===== src/rtl/fixedpoint_alu_pkg.sv =====
// Shared constants, op encoding and flag helper for the sign-magnitude Q7.8 ALU.
// Pure declarations; no logic.
`timescale 1ns/1ps
package fxp_alu_pkg;

   localparam int WIDTH     = 16;
   localparam int FRAC_BITS = 8;
   localparam int MAG_W     = 15;
   localparam logic [MAG_W-1:0] MAG_MAX = 15'h7FFF;

   typedef enum logic {
      OP_ADD = 1'b0,
      OP_MUL = 1'b1
   } op_e;

   localparam int FLAG_N = 3;
   localparam int FLAG_Z = 2;
   localparam int FLAG_C = 1;
   localparam int FLAG_V = 0;

   function automatic logic [3:0] make_flags(input logic [WIDTH-1:0] res,
                                             input logic c, input logic v);
      logic [3:0] f;
      f         = 4'b0000;
      f[FLAG_N] = res[WIDTH-1];
      f[FLAG_Z] = (res == '0);
      f[FLAG_C] = c;
      f[FLAG_V] = v;
      return f;
   endfunction

endpackage


===== src/rtl/fixedpoint_alu_mul.sv =====
// Magnitude multiply for Q7.8: 15x15 product, truncating >>8, saturate detect. Combinational.
// No backpressure; output follows inputs within the cycle.
`timescale 1ns/1ps
module fxp_sm_mul
   import fxp_alu_pkg::*;
(
   input  logic [MAG_W-1:0] mag_a,
   input  logic [MAG_W-1:0] mag_b,
   output logic [MAG_W-1:0] mag,
   output logic             ovf
);

   logic [2*MAG_W-1:0] product;
   logic [2*MAG_W-1:0] shifted;

   assign product = {{MAG_W{1'b0}}, mag_a} * {{MAG_W{1'b0}}, mag_b};
   assign shifted = product >> FRAC_BITS;

   // Anything above the 15 magnitude bits after the shift cannot be represented.
   assign ovf = |shifted[2*MAG_W-1:MAG_W];
   assign mag = ovf ? MAG_MAX : shifted[MAG_W-1:0];

endmodule


===== src/rtl/fixedpoint_alu.sv =====
// Sign-magnitude Q7.8 add/multiply with saturation; result and {N,Z,C,V} registered, latency 1.
// No handshake or backpressure: a new operation is accepted every clock.
`timescale 1ns/1ps
module fixedpoint_alu
   import fxp_alu_pkg::*;
(
   input  logic             clk,
   input  logic             rst_n,
   input  logic [WIDTH-1:0] a,
   input  logic [WIDTH-1:0] b,
   input  logic             alu_control,
   output logic [WIDTH-1:0] res,
   output logic [3:0]       flags
);

   logic [MAG_W-1:0] mag_a, mag_b;
   logic             sgn_a, sgn_b;
   op_e              op;

   // A zero magnitude always counts as positive, so 0x8000 behaves like 0x0000.
   assign mag_a = a[MAG_W-1:0];
   assign mag_b = b[MAG_W-1:0];
   assign sgn_a = a[WIDTH-1] & (|mag_a);
   assign sgn_b = b[WIDTH-1] & (|mag_b);
   assign op    = op_e'(alu_control);

   logic [MAG_W:0]   add_sum;
   logic [MAG_W-1:0] add_mag;
   logic             add_sgn, add_c, add_v;

   always_comb begin
      add_sum = {1'b0, mag_a} + {1'b0, mag_b};
      add_mag = '0;
      add_sgn = 1'b0;
      add_c   = 1'b0;
      add_v   = 1'b0;
      if (sgn_a == sgn_b) begin
         add_sgn = sgn_a;
         add_c   = add_sum[MAG_W];
         add_v   = add_sum[MAG_W];
         add_mag = add_sum[MAG_W] ? MAG_MAX : add_sum[MAG_W-1:0];
      end else if (mag_a >= mag_b) begin
         add_sgn = sgn_a;
         add_mag = mag_a - mag_b;
      end else begin
         add_sgn = sgn_b;
         add_mag = mag_b - mag_a;
      end
   end

   logic [MAG_W-1:0] mul_mag;
   logic             mul_ovf;

   fxp_sm_mul u_mul (
      .mag_a (mag_a),
      .mag_b (mag_b),
      .mag   (mul_mag),
      .ovf   (mul_ovf)
   );

   logic [MAG_W-1:0] sel_mag;
   logic             sel_sgn, sel_c, sel_v;
   logic [WIDTH-1:0] res_nxt;
   logic [3:0]       flags_nxt;

   always_comb begin
      sel_mag = add_mag;
      sel_sgn = add_sgn;
      sel_c   = add_c;
      sel_v   = add_v;
      if (op == OP_MUL) begin
         sel_mag = mul_mag;
         sel_sgn = sgn_a ^ sgn_b;
         sel_c   = 1'b0;
         sel_v   = mul_ovf;
      end
      // Suppress negative zero on the way out.
      res_nxt   = {sel_sgn & (|sel_mag), sel_mag};
      flags_nxt = make_flags(res_nxt, sel_c, sel_v);
   end

   always_ff @(posedge clk or negedge rst_n) begin
      if (!rst_n) begin
         res   <= '0;
         flags <= '0;
      end else begin
         res   <= res_nxt;
         flags <= flags_nxt;
      end
   end

endmodule


===== config.mk =====
export PLATFORM = ihp-sg13g2
export DESIGN_NAME = fixedpoint_alu
export DESIGN_NICKNAME = d
export VERILOG_FILES = /design/src/rtl/fixedpoint_alu_pkg.sv /design/src/rtl/fixedpoint_alu_mul.sv /design/src/rtl/fixedpoint_alu.sv
export SDC_FILE = /design/constraint.sdc
export NUM_CORES = 1
export LEC_CHECK = 0
export BUFFER_PORTS_ARGS = -buffer_cell sg13g2_buf_4
export CAP_MARGIN = 20
export CORE_ASPECT_RATIO = 0.5
export CORE_UTILIZATION = 50
export DETAILED_ROUTE_END_ITERATION = 6
export HOLD_SLACK_MARGIN = 0.1
export PLACE_DENSITY_LB_ADDON = 0.12
export SYNTH_ARGS = -nofsm -noshare
export SYNTH_HDL_FRONTEND = slang
export SYNTH_SLANG_ARGS = --single-unit

===== constraint.sdc =====
create_clock -name clk -period 7.8 [get_ports clk]
set_clock_uncertainty 0.1 [all_clocks]
set_input_delay 0.39 -clock clk [delete_from_list [all_inputs] [get_ports clk]]
set_output_delay 0.39 -clock clk [all_outputs]
set_load 0.02 [all_outputs]

== Word level (Yosys, flattened, before mapping) ==
Cells that the tools add are included.

* Register bits: 20
* Output and inout port bits: 20

* Multiplexer cells: 11
* Bitwise gates (word level): 4
* Multiply operators: 1
* Order comparisons: 1
* Reduce and logical (&&, ||, !) cells: 5
* $add $sub $neg: 3
* Equal/unequal tests: 1

{| class="wikitable"
|+ Operator list
! kind !! number
|-
| $mux 15 || 5
|-
| $reduce_or 15->1 || 3
|-
| $mul 15x15->30 || 1
|-
| $sub 15x15->15 || 2
|-
| $add 15x15->16 || 1
|-
| $logic_not 16->1 || 1
|-
| $ge 15x15->1 || 1
|-
| $reduce_or 7->1 || 1
|-
| $mux 1 || 6
|-
| $and 1x1->1 || 3
|-
| $eq 1x1->1 || 1
|-
| $xor 1x1->1 || 1
|}

== Longest topological paths before layout ==
* Word-level depth: 8
* Mapped depth: 32
* Mapped depth without buffers: 22

== Modules after synthesis ==
A second synthesis with hierarchy kept.

* Cells, all modules: 2577
* Area total of the unflattened synthesis: 27452.2 um^2

{| class="wikitable"
|+ Modules (own cells, without submodules)
! module !! cells an instance !! times used !! sequential area each (um^2) !! area an instance (um^2)
|-
| fxp_sm_mul || 1994 || 1 || 0.0 || 20864.9
|-
| fixedpoint_alu || 583 || 1 || 930.8 || 6587.3
|}

== Worst setup path before layout ==
Ideal clock, no wire load.

* Kind: input-to-reg
* Start point: input b[5]
* End point: register flags[3]
* Required time: 7577 ps
* Setup time: 123 ps
* Slack: 3798 ps
* Cell stages on the path: 27
* Arrival time: 3779 ps
* Cell sequence: buf_2 > buf_8 > buf_16 > buf_8 > nand2_1 > o21ai_1 > xor2_1 > xnor2_1 > xor2_1 > xnor2_1 > xnor2_1 > xor2_1 > xnor2_1 > xnor2_1 > xnor2_1 > nand4_1 > or3_1 > buf_4 > and3_2 > or3_1 > a221oi_1 > and3_2 > buf_8 > nand4_1 > a221oi_1 > and4_2 > nor4_1

* Word-level cells in the longest chain between the ends: 7
* Elaborated cells between the ends (all ways): 20

{| class="wikitable"
|+ Ends and longest elaborated chain
! item !! line !! text
|-
| from (decl) || fixedpoint_alu.sv:10 || <nowiki>input logic [WIDTH-1:0] b,</nowiki>
|-
| branches (longest 6 deep; another with $mul 15x15->30) || n/a ||
|-
| $and 1x1->1 * || fixedpoint_alu.sv:78 || <nowiki>res_nxt = {sel_sgn & (|sel_mag), sel_mag};</nowiki>
|-
| via flags_nxt[3] || fixedpoint_alu.sv:64 || <nowiki>logic [3:0] flags_nxt;</nowiki>
|-
| to (signal assigned) || fixedpoint_alu.sv:88 || <nowiki>flags <= flags_nxt;</nowiki>
|-
| to (decl) || fixedpoint_alu.sv:13 || <nowiki>output logic [3:0] flags</nowiki>
|}

Mark *: on every way through the listed nets, which the timed path passes.

== Worst setup path in the final report ==
* Start point: input a[1]
* End point: register flags[3]

* Word-level cells in the longest chain between the ends: 7
* Elaborated cells between the ends (all ways): 20

{| class="wikitable"
|+ Ends and longest elaborated chain
! item !! line !! text
|-
| from (decl) || fixedpoint_alu.sv:9 || <nowiki>input logic [WIDTH-1:0] a,</nowiki>
|-
| branches (longest 6 deep; another with $mul 15x15->30) || n/a ||
|-
| $and 1x1->1 * || fixedpoint_alu.sv:78 ||
|-
| via flags_nxt[3] || fixedpoint_alu.sv:64 ||
|}

Marks and branches as above.

==> out/qor.txt <==
======================================================================================================
Largest driver fanout on the critical path ..............................................            8
Status ..................................................................................    completed
Global Route Usage Sum ..................................................................       10.82%
Warnings from Yosys .....................................................................            1
Post-CTS Setup Bufs .....................................................................            0
Number of cells in the design after placement ...........................................         2420
HPWL Detailed ...........................................................................     51470 µm
Final routed wire length divided by cell count ..........................................     24.83 µm
Metal3 WL post-DR .......................................................................     29750 µm
Die area ................................................................................  0.07088 mm²
TritonCTS clock tree ....................................................................        built
Via count of the first global-routing pass ..............................................       15.62k
Buffer type at the clock tree root ...................................................... sg13g2_buf_16
First-pass GRT wire length ..............................................................     95280 µm
Leakage .................................................................................      1698 nW
Required time of the worst setup path ...................................................      7710 ps
Combinational fraction of design power ..................................................        91.0%
Fraction of power consumed by the clock network .........................................         3.8%
Yosys cell types ........................................................................           37
Worst setup EP type .....................................................................         flop
Y dimension of the die ..................................................................     197.2 µm
Combined area of all synthesized cells ..................................................  0.02631 mm²
Top achievable clock speed ..............................................................    186.2 MHz
Clock transition at the register clock pins on the worst setup and hold paths after CTS .        20 ps
Rows ....................................................................................           42
H-tree levels ...........................................................................            2
Residual overflow from global routing ...................................................            0
Critical path class ..................................................................... primary input to flop
Clock net sink count ....................................................................           19
Antenna violations before repair ........................................................            0
Count of cells resized by post-cts repair ...............................................            0
Via count ...............................................................................       16.03k
Sequential fraction of the synthesis area ...............................................       3.538%
Cells taking the most area after synthesis .............................................. sg13g2_xnor2_1, sg13g2_nand2_1, sg13g2_o21ai_1, sg13g2_a21oi_1, sg13g2_xor2_1
Shortest period the worst path allows ...................................................      5370 ps
Port buffer count .......................................................................           54
Cell area reported after detailed placement .............................................  0.02518 mm²
Number of max-fanout violations in the final report .....................................            0
Number of detailed-route iterations in the first pass ...................................            5
Number of tapcells ......................................................................            0
Count of endpoints failing hold in the final timing report ..............................            0
Switching Share .........................................................................       57.78%
Synth-to-Final Area Change ..............................................................      -3.414%
Routed Metal4 length ....................................................................      1927 µm
Antenna violation net count after detailed routing ......................................            0
Pin count of the biggest net entering global routing ....................................            9
Non-filler instance count after layout ..................................................         2426
Arrival time of data at the critical path endpoint ......................................      5280 ps
Fillcell total ..........................................................................         3352
Setup repair after global routing missed its margin .....................................        false
Number of instances in the synthesized netlist ..........................................         2464
Wire length on Metal2 ...................................................................     28490 µm
Maximum clock path buffer count .........................................................            2
Residual DRC ............................................................................            0
Part of the power in registers ..........................................................         5.2%
Starting density of the core ............................................................       51.15%
Layout net count ........................................................................         2462
Yosys reg bits ..........................................................................           19
Count of hold buffers inserted by post-cts repair .......................................            0
Total power divided by cell area ........................................................ 131.3 mW/mm²
Slew Viols, Final .......................................................................            0
Gp weighted congestion ..................................................................       0.5041
Total Wirelength ........................................................................     60240 µm
Largest vdd supply drop .................................................................      4568 µV
Initial drt markers .....................................................................          968
Endpoint of the most critical setup path ................................................     flags[3]
Fraction of final layout cells with drive strength greater than 1 .......................       3.339%
Slew at the pin closest to its max-slew limit ...........................................     585.9 ps
# diodes ................................................................................            0
Internal portion of total power .........................................................     1.407 mW
Die span in x ...........................................................................     359.4 µm
Portion of synthesized cell area occupied by the leading cell type ......................       16.17%
CORE AREA ...............................................................................  0.05144 mm²
Normalized max-slew margin ..............................................................       76.63%
Fin crit share ..........................................................................       68.85%
Dominant cell type by area after synthesis .............................................. sg13g2_xnor2_1
IO Pins .................................................................................           55
Classification of the worst-slack hold path ............................................. primary input to async pin
Number of maximum-capacitance violations ................................................            0
Mapped Nets .............................................................................         2499
Summed negative setup slack over all endpoints ..........................................         0 ps
Vias per cell ...........................................................................        6.606
Switching pwr ...........................................................................     1.927 mW
Post-Route Utilization ..................................................................       49.40%
Total clock buffers created by CTS ......................................................            5
Average cell area after synthesis .......................................................    10.68 µm²
Launching element of the worst setup path ...............................................         a[1]
Most common flop cell mapped by yosys ................................................... sg13g2_dfrbpq_1
Setup crit start kind ................................................................... primary input
Design area .............................................................................  0.02541 mm²
Final count of negative-setup-slack endpoints ...........................................            0
======================================================================================================
## cells by family (layout without fill, tap and decap cells)
| kind of cell | Yosys count | in the layout | synth area share (%) |
|---|---|---|---|
| mux | 26 | 26 | 1.793 |
| simple gates | 1102 | 1102 | 36.82 |
| buf+inv | 329 | 291 | 13.21 |
| flops | 19 | 19 | 3.538 |
| xor+xnor | 382 | 382 | 21.08 |
| compound gates | 606 | 606 | 23.56 |
## synth_stat cells (26+ instances only)
| cell | number |
|---|---|
| sg13g2_nand2_1 | 390 |
| sg13g2_xnor2_1 | 293 |
| sg13g2_o21ai_1 | 238 |
| sg13g2_a21oi_1 | 164 |
| sg13g2_nor2_1 | 159 |
| sg13g2_buf_1 | 129 |
| sg13g2_nand3_1 | 93 |
| sg13g2_xor2_1 | 89 |
| sg13g2_a21o_1 | 80 |
| sg13g2_and2_1 | 77 |
| sg13g2_a22oi_1 | 72 |
| sg13g2_inv_1 | 64 |
| sg13g2_nand4_1 | 63 |
| sg13g2_buf_2 | 51 |
| sg13g2_buf_8 | 51 |
| sg13g2_nand2b_1 | 50 |
| sg13g2_a221oi_1 | 49 |
| sg13g2_or2_1 | 47 |
| sg13g2_nor3_1 | 45 |
| sg13g2_nor4_1 | 35 |
| sg13g2_buf_4 | 33 |
| sg13g2_and3_1 | 27 |
| sg13g2_mux2_1 | 26 |
## power groups by stage
stage	clock network [mW]	registers, mW	logic [mW]
2_1_floorplan	0	0.187	2.40
3_3_place_gp	0	0.173	2.99
3_5_place_dp	0	0.173	3.00
4_1_cts	0.126	0.173	3.01
5_1_grt	0.130	0.174	3.36
6_report	0.127	0.173	3.04
## cell type report
class	instances	area (µm²)	area share (%)
Clock buffer	5	226.8	0.8925
Clock inverter	1	5.443	0.02142
Inverter	64	348.4	1.371
Multi-Input combinational cell	2116	21910	86.20
Sequential cell	19	930.8	3.663
Timing Repair Buffer	221	1996	7.854
## per-layer routing
layer   track usage (%)  vias to the layer above  part of all wire, %
Metal1                -                     8318                    -
Metal2            23.61                     7333                   47
Metal3            19.88                      369                   49
Metal4          0.01197                        6                  3.2
Metal5                0                        -                 0.11
## sequential cells by signal, indices dropped and copies added, names as in the netlist
| signal | flops |
|---|---|
| res | 15 |
| flags | 4 |
## how the worst min path moves through the flow
stage | startpoint | to | slack, ps
after floorplan | rst_n | flags[0] | 390
final | rst_n | res[14] | 360
after global routing | rst_n | flags[0] | 350
after CTS | rst_n | flags[0] | 350
after global placement | rst_n | flags[0] | 490
after detailed placement | rst_n | flags[0] | 490
## layout by cell type, fill, tap and decap left out, types with 77 or more instances in the layout
cell type       netlist  routed
sg13g2_nor2_1       159     159
sg13g2_nand3_1       93      93
sg13g2_xnor2_1      293     293
sg13g2_and2_1        77      77
sg13g2_a21oi_1      164     164
sg13g2_buf_1        129     167
sg13g2_a21o_1        80      80
sg13g2_nand2_1      390     390
sg13g2_xor2_1        89      89
sg13g2_o21ai_1      238     238
## metrics by stage
step | hold slack, ps | total power, mW | setup WS [ps]
finish | 356.4 | 3.336 | 2430
global route | 348.2 | 3.662 | 2077
CTS | 347.4 | 3.313 | 2584
detailed placement | 492.2 | 3.172 | 2443
global placement | 492.2 | 3.160 | 2544
floorplan | 387.0 | 2.591 | 3798
## worst max-delay path, cell delays in order
cell             delay, ps
sg13g2_buf_4            60
sg13g2_buf_1           180
sg13g2_buf_1           230
sg13g2_buf_1           270
sg13g2_nand2_1         160
sg13g2_o21ai_1         320
sg13g2_a22oi_1         160
sg13g2_a221oi_1        220
sg13g2_xnor2_1         180
sg13g2_o21ai_1         100
sg13g2_o21ai_1          50
sg13g2_o21ai_1         140
sg13g2_a221oi_1        540
sg13g2_xnor2_1         250
sg13g2_nor3_1           80
sg13g2_a221oi_1        410
sg13g2_or3_1           250
sg13g2_and3_2          170
sg13g2_o21ai_1          70
sg13g2_a221oi_1        180
sg13g2_and3_2          210
sg13g2_nand4_1         160
sg13g2_a221oi_1        190
sg13g2_and4_2          230
sg13g2_nor4_1           50
Power figures use the tool's default switching activity.
